## src/rtl/fifo_rr_drain_arbiter.sv

```systemverilog
// Round-robin drain arbiter: grants one non-empty FWFT FIFO at a time for a
// burst of up to BURST_LEN words, pops it directly, and forwards each word
// through a single registered valid/ready stage tagged with its source port.
//
// state   | meaning
// S_IDLE  | searching from rr_ptr for the next non-empty port, no pops
// S_BURST | draining the granted port while the output stage can accept
module fifo_rr_drain_arbiter #(
  parameter int NUM_PORTS     = 4,
  parameter int DATA_WIDTH    = 64,
  parameter int BURST_LEN     = 8,
  parameter int PORT_ID_WIDTH = 2
) (
  input  logic                            i_clk,
  input  logic                            i_reset,
  input  logic [NUM_PORTS-1:0]            i_fifo_empty,
  input  logic [NUM_PORTS*DATA_WIDTH-1:0] i_fifo_data_in,
  output logic [NUM_PORTS-1:0]            o_fifo_pop,
  output logic [DATA_WIDTH-1:0]           o_data_out,
  output logic                            o_data_valid,
  input  logic                            i_data_ready,
  output logic [PORT_ID_WIDTH-1:0]        o_data_src,
  output logic                            o_busy
);

  localparam int CNT_W = $clog2(BURST_LEN + 1);
  localparam logic [PORT_ID_WIDTH:0] NP_W = (PORT_ID_WIDTH + 1)'(NUM_PORTS);

  typedef enum logic {S_IDLE, S_BURST} state_t;

  state_t                   r_state;
  logic [PORT_ID_WIDTH-1:0] r_grant;
  logic [PORT_ID_WIDTH-1:0] r_rr_ptr;
  logic [CNT_W-1:0]         r_burst_cnt;
  logic [DATA_WIDTH-1:0]    r_data_out;
  logic                     r_data_valid;
  logic [PORT_ID_WIDTH-1:0] r_data_src;

  logic                     w_found;
  logic [PORT_ID_WIDTH-1:0] w_sel;
  logic [PORT_ID_WIDTH:0]   w_sum;
  logic                     w_grant_empty;
  logic [DATA_WIDTH-1:0]    w_grant_data;
  logic                     w_stage_free;
  logic                     w_pop;
  logic                     w_last_word;
  logic [PORT_ID_WIDTH-1:0] w_grant_next;

  // Round-robin search: first non-empty port starting at rr_ptr, wrapping.
  always_comb begin
    w_found = 1'b0;
    w_sel   = '0;
    w_sum   = '0;
    for (int k = 0; k < NUM_PORTS; k++) begin
      w_sum = {1'b0, r_rr_ptr} + (PORT_ID_WIDTH + 1)'(k);
      if (w_sum >= NP_W) begin
        w_sum = w_sum - NP_W;
      end
      if (!w_found && !i_fifo_empty[w_sum[PORT_ID_WIDTH-1:0]]) begin
        w_found = 1'b1;
        w_sel   = w_sum[PORT_ID_WIDTH-1:0];
      end
    end
  end

  // Mux out the granted port's empty flag and head word.
  always_comb begin
    w_grant_empty = 1'b1;
    w_grant_data  = '0;
    for (int j = 0; j < NUM_PORTS; j++) begin
      if (r_grant == PORT_ID_WIDTH'(j)) begin
        w_grant_empty = i_fifo_empty[j];
        w_grant_data  = i_fifo_data_in[j*DATA_WIDTH +: DATA_WIDTH];
      end
    end
  end

  assign w_stage_free = !r_data_valid || i_data_ready;
  // Reset gating keeps a mid-burst reset from popping a word that would be lost.
  assign w_pop        = (r_state == S_BURST) && !w_grant_empty && w_stage_free && !i_reset;
  assign w_last_word  = (r_burst_cnt == CNT_W'(BURST_LEN - 1));
  assign w_grant_next = (r_grant == PORT_ID_WIDTH'(NUM_PORTS - 1)) ? '0
                                                                   : r_grant + PORT_ID_WIDTH'(1);

  // Pop decode: only the granted port, only when its word can be taken.
  always_comb begin
    o_fifo_pop = '0;
    for (int j = 0; j < NUM_PORTS; j++) begin
      o_fifo_pop[j] = w_pop && (r_grant == PORT_ID_WIDTH'(j));
    end
  end

  // Grant FSM, burst counter and the registered output stage.
  always_ff @(posedge i_clk) begin
    if (i_reset) begin
      r_state      <= S_IDLE;
      r_grant      <= '0;
      r_rr_ptr     <= '0;
      r_burst_cnt  <= '0;
      r_data_out   <= '0;
      r_data_valid <= 1'b0;
      r_data_src   <= '0;
    end else begin
      case (r_state)
        S_IDLE: begin
          if (w_found) begin
            r_grant     <= w_sel;
            r_burst_cnt <= '0;
            r_state     <= S_BURST;
          end
        end
        S_BURST: begin
          if (w_pop) begin
            r_burst_cnt <= r_burst_cnt + CNT_W'(1);
          end
          if ((w_pop && w_last_word) || w_grant_empty) begin
            r_rr_ptr <= w_grant_next;
            r_state  <= S_IDLE;
          end
        end
        default: r_state <= S_IDLE;
      endcase

      if (w_pop) begin
        r_data_out   <= w_grant_data;
        r_data_src   <= r_grant;
        r_data_valid <= 1'b1;
      end else if (i_data_ready) begin
        r_data_valid <= 1'b0;
      end
    end
  end

  assign o_data_out   = r_data_out;
  assign o_data_valid = r_data_valid;
  assign o_data_src   = r_data_src;
  assign o_busy       = (r_state == S_BURST) || r_data_valid;

endmodule
```

## config.mk

```make
export PLATFORM = ihp-sg13g2
export DESIGN_NAME = fifo_rr_drain_arbiter
export DESIGN_NICKNAME = d
export VERILOG_FILES = /design/src/rtl/fifo_rr_drain_arbiter.sv
export SDC_FILE = /design/constraint.sdc
export NUM_CORES = 1
export LEC_CHECK = 0
export BUFFER_PORTS_ARGS = -buffer_cell sg13g2_buf_2
export CORE_AREA = 25 25 164 167
export DETAILED_ROUTE_END_ITERATION = 16
export DIE_AREA = 0 0 189 192
export PLACE_DENSITY = 0.82
export SETUP_SLACK_MARGIN = 0.3
export SKIP_CTS_REPAIR_TIMING = 1
export SLEW_MARGIN = 10
export SYNTH_ARGS = -nofsm -noshare
export SYNTH_HDL_FRONTEND = slang
export SYNTH_SLANG_ARGS = --single-unit
```

## constraint.sdc

```tcl
create_clock -name i_clk -period 1.8 [get_ports i_clk]
set_clock_uncertainty 0.2 [all_clocks]
set_input_delay 0.36 -clock i_clk [delete_from_list [all_inputs] [get_ports i_clk]]
set_output_delay 0.36 -clock i_clk [all_outputs]
set_load 0.03 [all_outputs]
```

After elaboration in Yosys (flattened, before gate mapping) --
Index checks and enable logic that the tools add are counted. W data, S select, Z words.
Word-level totals: input bits 263, word-level logic and storage cells 95, output and inout bits 72, register bits 76
Cells by class: bitwise gates (word level) 1, reduce and logical (&&, ||, !) cells 27, equality and inequality tests 6, magnitude comparators 8, add/subtract/negate cells 9, muxes and demuxes 37
Operators with widths (number):
- $mux W64 | 4
- $mux W2 | 9
- $mux W1 | 16
- $lt A2 B3 Y1 const B | 4
- $logic_and A1 B1 Y1 | 11
- $ge A3 B3 Y1 const B | 3
- $bmux W1 S2 | 4
- $logic_not A1 Y1 | 8
- $mux W4 | 2
- $pmux W4 S2 | 1
- $sub A2 B1 Y2 const B | 4
- $add A2 B2 Y3 const B | 2
- $reduce_and A2 Y1 | 3
- $add A4 B1 Y4 const B | 1
- $eq A2 B2 Y1 const B | 2
- $eq A4 B3 Y1 const B | 1
- $add A2 B1 Y3 const B | 1
- $ge A2 B3 Y1 const B | 1
- $logic_or A1 B1 Y1 | 3
- $add A2 B1 Y2 const B | 1
- $eq A2 B1 Y1 const B | 1
- $logic_not A2 Y1 | 1
- $ne A2 B1 Y1 const B | 1
- $ne A2 B2 Y1 const B | 1
- other kinds (3) | 3

Longest topological paths before layout --
Gate-level depths: netlist of the first run.
word-level depth 16, mapped depth 8, depth with buffers taken out 5

Least setup slack after synthesis of the first run --
No wires, ideal clock.
path type input to output, start input i_fifo_empty[3], end output o_fifo_pop[0], path buffers 2, arrival 1.344 ns, cell stages on the path 5, setup slack -0.104 ns, required time 1.240 ns, cells stage by stage mux4_1 > or4_1 > buf_2 > buf_1 > nor3_1
On the way: word-level cells in the longest chain between the ends 6
RTL lines:
- start: declaration | RTL line 16 | input logic [NUM_PORTS-1:0] i_fifo_empty,
- $mux W1 | RTL line 71 | if (r_grant == PORT_ID_WIDTH'(j)) begin
- $logic_not A1 Y1 | RTL line 80 | assign w_pop = (r_state == S_BURST) && !w_grant_empty && w_stage_free && !i_reset;
- $logic_and A1 B1 Y1 (3 in a row) | RTL line 80
- $logic_and A1 B1 Y1 | RTL line 89 | o_fifo_pop[j] = w_pop && (r_grant == PORT_ID_WIDTH'(j));
- end: declaration | RTL line 18 | output logic [NUM_PORTS-1:0] o_fifo_pop,
Every way passes these cells.

Worst setup path in the final report of the first run --
start register r_grant[0], end output o_fifo_pop[3]
On the way: word-level cells in the longest chain between the ends 10, elaborated cells between the ends (all ways) 13, those cells by class eq/ne: 3; mux: 4; reduce/logical: 6
RTL lines:
- start: declaration | RTL line 32 | logic [PORT_ID_WIDTH-1:0] r_grant;
- start signal: assignment | RTL line 107 | r_grant <= w_sel;
- $logic_not A2 Y1 | RTL line 71
- $mux W1 (4 in a row) | RTL line 71
- $logic_not A1 Y1 | RTL line 80
- $logic_and A1 B1 Y1 (3 in a row) | RTL line 80
- $logic_and A1 B1 Y1 * | RTL line 89
Every way passes the cells marked *; elsewhere a longest branch is shown, timed or not.

==> results.py, run 1 <==
metrics = {
    "worst_setup_path": {
        "required_ns": 1.24,
        "worst_setup_path_end_kind": "output port",
        "start_kind": "register",
        "slowest_stage": "mux4_1",
        "critPathMaxFanout": 3,
        "cp.arrival_ns": 1.26,
        "r2r-start": "r_grant[0]$_SDFFE_PP0P_",
        "startpoint": "r_grant[0]$_SDFFE_PP0P_",
        "crit_type": "register to output port",
        "r2r.worst_path.cells": 12,
        "cp_cell_sequence": "mux4_1, nor4_2, nand2_2, nor2_2, buf_8",
        "reg2reg_to": "r_burst_cnt[3]$_SDFFE_PP0P_",
        "slowest_delay_ns": 0.27,
        "rrSetupSlack_ns": -0.02,
    },
    "pwr": {
        "pwr-share-clk": 0.357,
        "switchingPower_mw": 1.04,
        "switching_share": 0.195,
        "power_density_nw_per_um2": 362,
        "ir_worst_vdd_mv": 4.27,
        "leakage_nw": 430,
        "seqPwrFrac": 0.453,
        "p_total_mw": 5.31,
        "p_int_mw": 4.28,
        "comb_power_share": 0.190,
    },
    "floorplanning": {
        "dieWidth_um": 189,
        "fp.dieH_um": 192,
        "start_util": 0.452,
        "rows": 37,
        "num_tap_cells": 0,
        "dieArea_sq_um": 36300,
        "core_area_sq_um": 19300,
        "num_io_pins": 335,
    },
    "clock_network": {
        "clock_path_buffers": 2,
        "clk_latency_ns": 0.29,
        "cts.clk_slew.worst_paths_ns": 0.03,
        "cts-htree-levels": 4,
        "root_buffer": "buf_8",
        "tritoncts_num_sinks": 76,
        "cts_buffers": 17,
        "cts_tree": "built",
    },
    "timing": {
        "setup_ws_ns": -0.0244,
        "setup_viol": 7,
        "tightestPinTransition_ns": 0.388,
        "fin_crit_ns": 1.82,
        "drv_fanout": 1,
        "period_share": 1.01,
        "slew_viol_final": 0,
        "fmax_mhz": 548,
        "slew_headroom": 0.845,
        "finalHoldViolCount": 0,
        "worst_hold_slack_ns": 0.0986,
        "tns_ns": -0.0968,
        "rsz0062_at_grt": "true",
    },
    "hold_path": {
        "hold_path_end": "o_data_out[58]$_SDFFE_PP0P_",
        "whs_path_depth": 2,
        "hold_start": "o_data_out[58]$_SDFFE_PP0P_",
        "min_path_type": "register to register",
    },
    "grt": {
        "antenna_found_initial": 0,
        "grt_remaining_overflow": 0,
        "grt_max_degree": 17,
        "grt_pass1_wl_um": 41300,
        "grt_usage": 0.105,
        "grt_pass1_vias": 5133,
    },
    "layout": {
        "nets": 1183,
        "fill_cells": 804,
        "fin_area_sq_um": 14700,
        "post-route-util": 0.759,
        "area_growth_pct": 67.9,
        "antennaDiodeCount": 0,
        "drive_gt1_frac": 0.560,
        "fin_cells": 922,
    },
    "synthesis": {
        "yosysTopAreaCellShare": 0.426,
        "synth_area_leaders": "dfrbpq_1, mux4_1, nand2_1",
        "postSynthAreaPerCell_sq_um": 19.8,
        "ys_types": 27,
        "yosysMostFrequentCell": "nand2_1",
        "synthTopCellsByCount": "nand2_1, dfrbpq_1, a21oi_1",
        "synth_seq_area_share": 0.426,
        "yosysWarnings": 1,
        "yosysTopAreaCell": "dfrbpq_1",
        "yosys_most_used_dff": "dfrbpq_1",
        "ys_ff_latch": 76,
        "syn-cell-area_sq_um": 8740,
        "syn-instance-count": 441,
    },
    "place": {
        "gp_congestion": 0.642,
        "post-place-ws_ns": 0.0121,
        "hpwl_um": 25400,
        "port_buffers": 334,
        "dp.cells": 886,
        "place_area_sq_um": 12600,
    },
    "routing": {
        "via_count": 5102,
        "vias_per_cell": 5.53,
        "finalWirelength_um": 31900,
        "ant_nets": 0,
        "drtIter0Drc": 430,
        "first_pass_iters": 5,
        "wire_per_inst_um": 34.6,
        "remaining_drc_errors": 0,
    },
    "run": {
        "drv_cap": 0,
    },
    "outcome": {
        "violations": "fanout limit, setup timing",
        "status": "finished, violations left",
    },
}
==> logic make-up (layout without fill, tap and decap cells) <==
family	after synthesis	count (layout)	synth area share
AOI/OAI and AO/OA	80	80	0.0834
xor gates and xnor gates	1	1	0.00166
buffers and inverters	46	452	0.0477
DFF	76	76	0.426
muxes	71	71	0.296
other	1	76	0.000830
and+or+nand+nor	166	166	0.145
==> worst max-delay path, delay by kind of cell (launching register included) <==
family                 cells  cell delay [ns]
buffers and inverters      1             0.10
flip-flops                 1             0.19
multiplexers               1             0.27
AND/OR/NAND/NOR            3             0.42
==> per-layer routing <==
metal   track usage  share of wire  vias up  routed length, um
Metal1            -              -     2616                  -
Metal2        0.257           0.52     2327              16700
Metal3        0.173           0.45      159              14300
Metal4            0          0.031        0                987
Metal5            0              0        -                  0
==> power by group through the flow <==
stage / registers [mW] / logic, mW / clock network, mW
finish: 2.41 / 1.01 / 1.90
global route: 2.41 / 1.06 / 1.99
CTS: 2.41 / 0.849 / 1.91
detailed placement: 2.43 / 0.843 / 0
global placement: 2.43 / 0.827 / 0
floorplan: 2.47 / 0.458 / 0
==> layout by cell type, fill, tap and decap left out, drive strengths merged, types with 3 or more instances in the layout <==
cell / n
dfrbpq: 76
inv: 10
nor2: 14
tiehi: 76
mux4: 65
nor4: 3
o21ai: 7
nand2: 137
mux2: 6
a21oi: 71
buf: 442
==> flip-flops by register name, indices dropped and copies added (netlist names) <==
signal / flops
r_rr_ptr: 2
o_data_valid: 1
r_state: 1
o_data_out: 64
o_data_src: 2
r_burst_cnt: 4
r_grant: 2
==> area by class of cell <==
class,instances,area (sq um),area share
clock inverters,4,21.8,0.00148
clock buffers,17,749,0.0511
multi-input cells,318,5170,0.352
tie cells,76,552,0.0376
flip-flops and latches,76,3730,0.254
repair buffers,425,4430,0.302
inverters,6,32.7,0.00223
==> how the worst max path moves through the flow <==
stage | endpoint | slack (ns) | cells after the start
2_1_floorplan | o_fifo_pop[1] | 0.01 | 5
3_3_place_gp | o_fifo_pop[1] | 0.03 | 6
3_5_place_dp | o_fifo_pop[1] | 0.01 | 6
4_1_cts | o_fifo_pop[1] | -0.26 | 5
5_1_grt | o_fifo_pop[3] | -0.11 | 5
6_report | o_fifo_pop[3] | -0.02 | 5
No activity file was read; power rests on OpenSTA's default activity.
==> run 2: changes to the inputs <==
- clock period: 1.8 -> 1.7 ns (I/O delays scaled with it)
==> run 2 against run 1 <==
The run still ends with fanout limit, setup timing unresolved. Combinational power down 8%. Count of clock-buffer cells in the layout is the same. Die area stayed put. Utilization shrank 5.7 points. Routed wire length is 8.1% lower. Via count is 5.0% lower. First-iteration DRC count down 34%. Worst hold slack worse by 0.0041 ns. Final cell count is 1.6% lower. Critical path depth unchanged. Clock power up 6%. Largest power group unchanged. Highest routed layer unchanged.
==> results.py, run 2 (synthesis results as in run 1) <==
metrics = {
    "outcome": {
        "status": "finished, violations left",
        "violations": "fanout limit, setup timing",
    },
    "floorplanning": {
        "dieArea_sq_um": 36300,
        "start_util": 0.452,
        "num_tap_cells": 0,
        "num_io_pins": 335,
        "rows": 37,
        "dieWidth_um": 189,
        "core_area_sq_um": 19300,
        "fp.dieH_um": 192,
    },
    "worst_setup_path": {
        "crit_type": "register to output port",
        "start_kind": "register",
        "cp.arrival_ns": 1.33,
        "worst_setup_path_end_kind": "output port",
        "required_ns": 1.16,
        "critPathMaxFanout": 3,
    },
    "clock_network": {
        "root_buffer": "buf_8",
        "clock_path_buffers": 2,
        "cts.clk_slew.worst_paths_ns": 0.03,
        "clk_latency_ns": 0.29,
        "tritoncts_num_sinks": 76,
        "cts_tree": "built",
        "cts_buffers": 17,
        "cts-htree-levels": 4,
    },
    "timing": {
        "setup_viol": 4,
        "setup_ws_ns": -0.174,
        "slew_viol_final": 0,
        "finalHoldViolCount": 0,
        "fin_crit_ns": 1.87,
        "tightestPinTransition_ns": 0.346,
        "rsz0062_at_grt": "true",
        "slew_headroom": 0.862,
        "period_share": 1.10,
        "tns_ns": -0.588,
        "fmax_mhz": 534,
        "drv_fanout": 1,
    },
    "pwr": {
        "pwr-share-clk": 0.366,
        "switching_share": 0.187,
        "leakage_nw": 463,
        "power_density_nw_per_um2": 404,
        "ir_worst_vdd_mv": 16.0,
        "seqPwrFrac": 0.464,
        "p_int_mw": 4.45,
        "switchingPower_mw": 1.03,
        "comb_power_share": 0.169,
    },
    "place": {
        "port_buffers": 334,
        "gp_congestion": 0.640,
        "hpwl_um": 25200,
    },
    "routing": {
        "wire_per_inst_um": 32.3,
        "drtIter0Drc": 285,
        "ant_nets": 0,
        "vias_per_cell": 5.34,
        "remaining_drc_errors": 0,
        "via_count": 4845,
        "finalWirelength_um": 29300,
        "first_pass_iters": 4,
    },
    "layout": {
        "nets": 1168,
        "largest_reg_flops": 64,
        "drive_gt1_frac": 0.443,
        "final_common_cell": "buf_2",
        "layout_common_cells": "buf_2, nand2_1, tiehi, dfrbpq_1, a21oi_1",
        "post-route-util": 0.702,
        "area_growth_pct": 55.3,
        "antennaDiodeCount": 0,
    },
    "grt": {
        "grt_pass1_wl_um": 41300,
        "grt_max_degree": 17,
        "grt_pass1_vias": 5249,
        "grt_usage": 0.104,
        "antenna_found_initial": 0,
        "grt_remaining_overflow": 0,
    },
    "hold_path": {
        "min_path_type": "register to register",
    },
    "run": {
        "drv_cap": 0,
    },
}
[run 2: metrics by stage]
| stage | cells | total power [mW] | instance area (sq um) | hold WS [ns] | setup WS [ns] |
|---|---|---|---|---|---|
| global route | 907 | 5.64 | 13600 | 0.111 | -0.222 |
| CTS | 904 | 5.49 | 13400 | 0.0982 | -0.218 |
| detailed placement | 883 | 3.47 | 12700 | 0.0905 | -0.0848 |
| global placement | 883 | 3.45 | 12700 | 0.0847 | -0.0547 |
| floorplan | 516 | 3.11 | 9380 | 0.101 | -0.0444 |
| finish | 907 | 5.48 | 13600 | 0.0944 | -0.174 |
[run 2: final timing paths]
| check | start | end | slack (ns) | depth (start not counted) |
|---|---|---|---|---|
| setup / recovery | r_grant[0]$_SDFFE_PP0P_ | o_fifo_pop[0] | -0.17 | 5 |
| hold / removal | o_data_out[0]$_SDFFE_PP0P_ | o_data_out[0]$_SDFFE_PP0P_ | 0.09 | 2 |
| setup reg to reg | r_grant[0]$_SDFFE_PP0P_ | o_data_out[59]$_SDFFE_PP0P_ | 0.11 | 8 |
| hold reg to reg | o_data_out[0]$_SDFFE_PP0P_ | o_data_out[0]$_SDFFE_PP0P_ | 0.09 | 2 |
[run 2: worst max-delay path: stages (launching register included)]
cell	delay (ns)
dfrbpq_2	0.19
mux4_1	0.27
buf_1	0.09
or4_1	0.27
nor3_2	0.09
buf_4	0.13
[run 2: cell type report]
type	count	area, sq um
clock inverter	4	21.8
sequential	76	3720
tie	76	552
multi-input combinational	318	4650
timing repair buffer	410	3840
inverter	6	32.7
fill	925	5760
clock buffer	17	749
[run 2: routing by layer]
layer | vias up | track usage | part of all wire | wire [um]
Metal5 | - | 0 | 0 | 0
Metal4 | 0 | 0.000372 | 0.018 | 515
Metal3 | 80 | 0.168 | 0.46 | 13400
Metal2 | 2180 | 0.257 | 0.52 | 15400
Metal1 | 2585 | - | - | -
[run 2: power groups by stage]
stage / Clock, mW / Combinational, mW / Sequential, mW
CTS: 2.03 / 0.912 / 2.55
detailed placement: 0 / 0.906 / 2.57
floorplan: 0 / 0.489 / 2.62
finish: 2.01 / 0.927 / 2.55
global route: 2.10 / 0.988 / 2.55
global placement: 0 / 0.888 / 2.56
==> run 3: changes to the inputs <==
- ABC_AREA: unset -> 1
- CORE_AREA: 25 25 164 167 -> 25 25 162 165
- DIE_AREA: 0 0 189 192 -> 0 0 187 190
==> run 3 against run 2 <==
The run still ends with fanout limit, setup timing unresolved. Register-to-register slack got worse by 0.05 ns. Synthesized cell count grew 30%. Utilization increased by 8.2 points. Sequential power increased by 16%. Area after synthesis shrank 5.4%. Worst hold slack worse by 0.037 ns. First-iteration DRC count is 41% higher. Clock power down 40%. Critical path depth is 3 higher. Global-route usage is 0.84 points higher. Non-clock buffer count increased by 61. Largest cell class is now non-clock buffers.
==> results.py, run 3 <==
metrics = {
    "place": {
        "hpwl_um": 26600,
        "gp_congestion": 0.628,
        "post-place-ws_ns": -0.161,
        "port_buffers": 334,
    },
    "worst_setup_path": {
        "slowest_delay_ns": 0.21,
        "crit_type": "register to output port",
        "r2r.worst_path.cells": 16,
        "cp.arrival_ns": 1.23,
        "rrSetupSlack_ns": 0.06,
        "start_kind": "register",
        "required_ns": 1.16,
        "critPathMaxFanout": 5,
        "cp_cell_sequence": "buf_1, nor2_2, a22oi_1, nand2_2, nand2_2, buf_8, nor2_2, buf_8",
        "worst_setup_path_end_kind": "output port",
        "r2r-start": "r_grant[1]$_SDFFE_PP0P_",
        "startpoint": "r_grant[1]$_SDFFE_PP0P_",
        "reg2reg_to": "r_rr_ptr[0]$_SDFFE_PP0P_",
        "slowest_stage": "dfrbpq_2",
    },
    "hold_path": {
        "hold_start": "i_reset",
        "min_path_type": "primary input to register",
        "whs_path_depth": 4,
        "hold_path_end": "r_rr_ptr[0]$_SDFFE_PP0P_",
    },
    "grt": {
        "grt_usage": 0.112,
        "grt_remaining_overflow": 0,
        "grt_pass1_vias": 6110,
        "grt_pass1_wl_um": 43800,
        "antenna_found_initial": 0,
        "grt_max_degree": 17,
    },
    "timing": {
        "setup_viol": 4,
        "worst_hold_slack_ns": 0.0574,
        "slew_viol_final": 0,
        "setup_ws_ns": -0.0692,
        "finalHoldViolCount": 0,
        "tightestPinTransition_ns": 0.217,
        "slew_headroom": 0.914,
        "period_share": 1.04,
        "rsz0062_at_grt": "true",
        "fmax_mhz": 565,
        "drv_fanout": 1,
        "tns_ns": -0.233,
        "fin_crit_ns": 1.77,
    },
    "clock_network": {
        "clock_path_buffers": 2,
        "cts_tree": "built",
        "cts-htree-levels": 4,
        "cts.clk_slew.worst_paths_ns": 0.03,
        "root_buffer": "buf_4",
        "clk_latency_ns": 0.33,
        "tritoncts_num_sinks": 76,
        "cts_buffers": 17,
    },
    "layout": {
        "antennaDiodeCount": 0,
        "layout_common_cells": "buf_2, a22oi_1, a21oi_2, buf_1, tiehi",
        "largest_reg_flops": 64,
        "post-route-util": 0.784,
        "nets": 1349,
        "final_common_cell": "buf_2",
        "drive_gt1_frac": 0.542,
        "area_growth_pct": 75.9,
    },
    "synthesis": {
        "yosysTopAreaCellShare": 0.451,
        "syn-instance-count": 575,
        "synth_area_leaders": "dfrbpq_1, a22oi_1, a21oi_1",
        "ys_ff_latch": 76,
        "postSynthAreaPerCell_sq_um": 14.4,
        "yosysTopAreaCell": "dfrbpq_1",
        "syn-cell-area_sq_um": 8270,
        "yosysWarnings": 1,
        "synth_seq_area_share": 0.451,
        "ys_types": 24,
        "yosysMostFrequentCell": "a21oi_1",
        "synthTopCellsByCount": "a21oi_1, a22oi_1, nor2_1",
        "yosys_most_used_dff": "dfrbpq_1",
    },
    "floorplanning": {
        "num_io_pins": 335,
        "dieWidth_um": 187,
        "fp.dieH_um": 190,
        "rows": 36,
        "dieArea_sq_um": 35500,
        "num_tap_cells": 0,
        "core_area_sq_um": 18600,
        "start_util": 0.446,
    },
    "routing": {
        "finalWirelength_um": 33700,
        "remaining_drc_errors": 0,
        "first_pass_iters": 5,
        "via_count": 6297,
        "wire_per_inst_um": 31.0,
        "ant_nets": 0,
        "vias_per_cell": 5.79,
        "drtIter0Drc": 401,
    },
    "pwr": {
        "ir_worst_vdd_mv": 6.16,
        "p_total_mw": 7.60,
        "power_density_nw_per_um2": 522,
        "seqPwrFrac": 0.392,
        "comb_power_share": 0.450,
        "p_int_mw": 5.07,
        "switching_share": 0.333,
        "leakage_nw": 392,
        "pwr-share-clk": 0.158,
        "switchingPower_mw": 2.53,
    },
    "run": {
        "drv_cap": 0,
    },
    "outcome": {
        "violations": "fanout limit, setup timing",
        "status": "finished, violations left",
    },
}
==> run 3: cell count changes after synthesis, sizes merged, moves of 3 or more <==
cell	before	now
a21oi	71	136
nor2b	1	4
a22oi	2	130
nand2	137	42
mux2	6	0
nor2	14	82
nand3	1	9
nor4	3	0
inv	6	22
mux4	65	0
buf	40	54
==> run 3: worst max path at each step <==
stage                                       end  slack (ns)  depth (start not counted)
floorplan                         o_fifo_pop[1]        0.17                         10
global placement                  o_fifo_pop[0]        0.05                          8
finish                            o_fifo_pop[3]       -0.07                          8
CTS                               o_fifo_pop[0]       -0.32                          8
global route                      o_fifo_pop[3]       -0.17                          8
detailed placement  o_data_out[28]$_SDFFE_PP0P_       -0.16                         12
==> run 3: per-stage QoR <==
step                cells  instance area (sq um)
floorplan             650                   8920
global placement     1030                  12200
detailed placement   1032                  12200
CTS                  1053                  12600
global route         1088                  14500
finish               1088                  14500
==> run 3: layout make-up <==
cell class,count,area (sq um)
clock buffers,17,392
clock inverters,4,21.8
fillers,743,4010
inverters,22,154
multi-input cells,422,4670
flip-flops and latches,76,3730
tie cells,76,552
repair buffers,471,5020
==> run 3: power groups by stage <==
| stage | sequential, mW | clock [mW] | combinational, mW |
|---|---|---|---|
| floorplan | 3.13 | 0 | 1.38 |
| global placement | 2.95 | 0 | 2.41 |
| detailed placement | 2.96 | 0 | 2.44 |
| CTS | 2.93 | 1.22 | 2.45 |
| global route | 2.99 | 1.30 | 3.66 |
| finish | 2.97 | 1.20 | 3.42 |
==> run 3: cells by family (layout without fill, tap and decap cells) <==
group / Yosys count / in the layout / synth area share
AO/OA/AOI/OAI: 276 / 276 / 0.331
AND/OR/NAND/NOR: 144 / 144 / 0.136
XOR/XNOR: 2 / 2 / 0.00351
other: 1 / 76 / 0.000878
flip-flops: 76 / 76 / 0.451
buffers and inverters: 76 / 514 / 0.0775
==> run 3: routing by layer <==
metal   routed length (um)  vias up  GRT usage
Metal5                   3        -          0
Metal4                1240        3   0.000871
Metal3               15600      242      0.194
Metal2               16900     2935      0.261
Metal1                   -     3117          -
==> run 3: worst max-delay path: cells and delay by family (launching register included) <==
kind	cells	cell delay (ns)
AND/OR/NAND/NOR	4	0.30
flip-flops	1	0.21
AO/OA/AOI/OAI	1	0.09
buffers and inverters	3	0.29
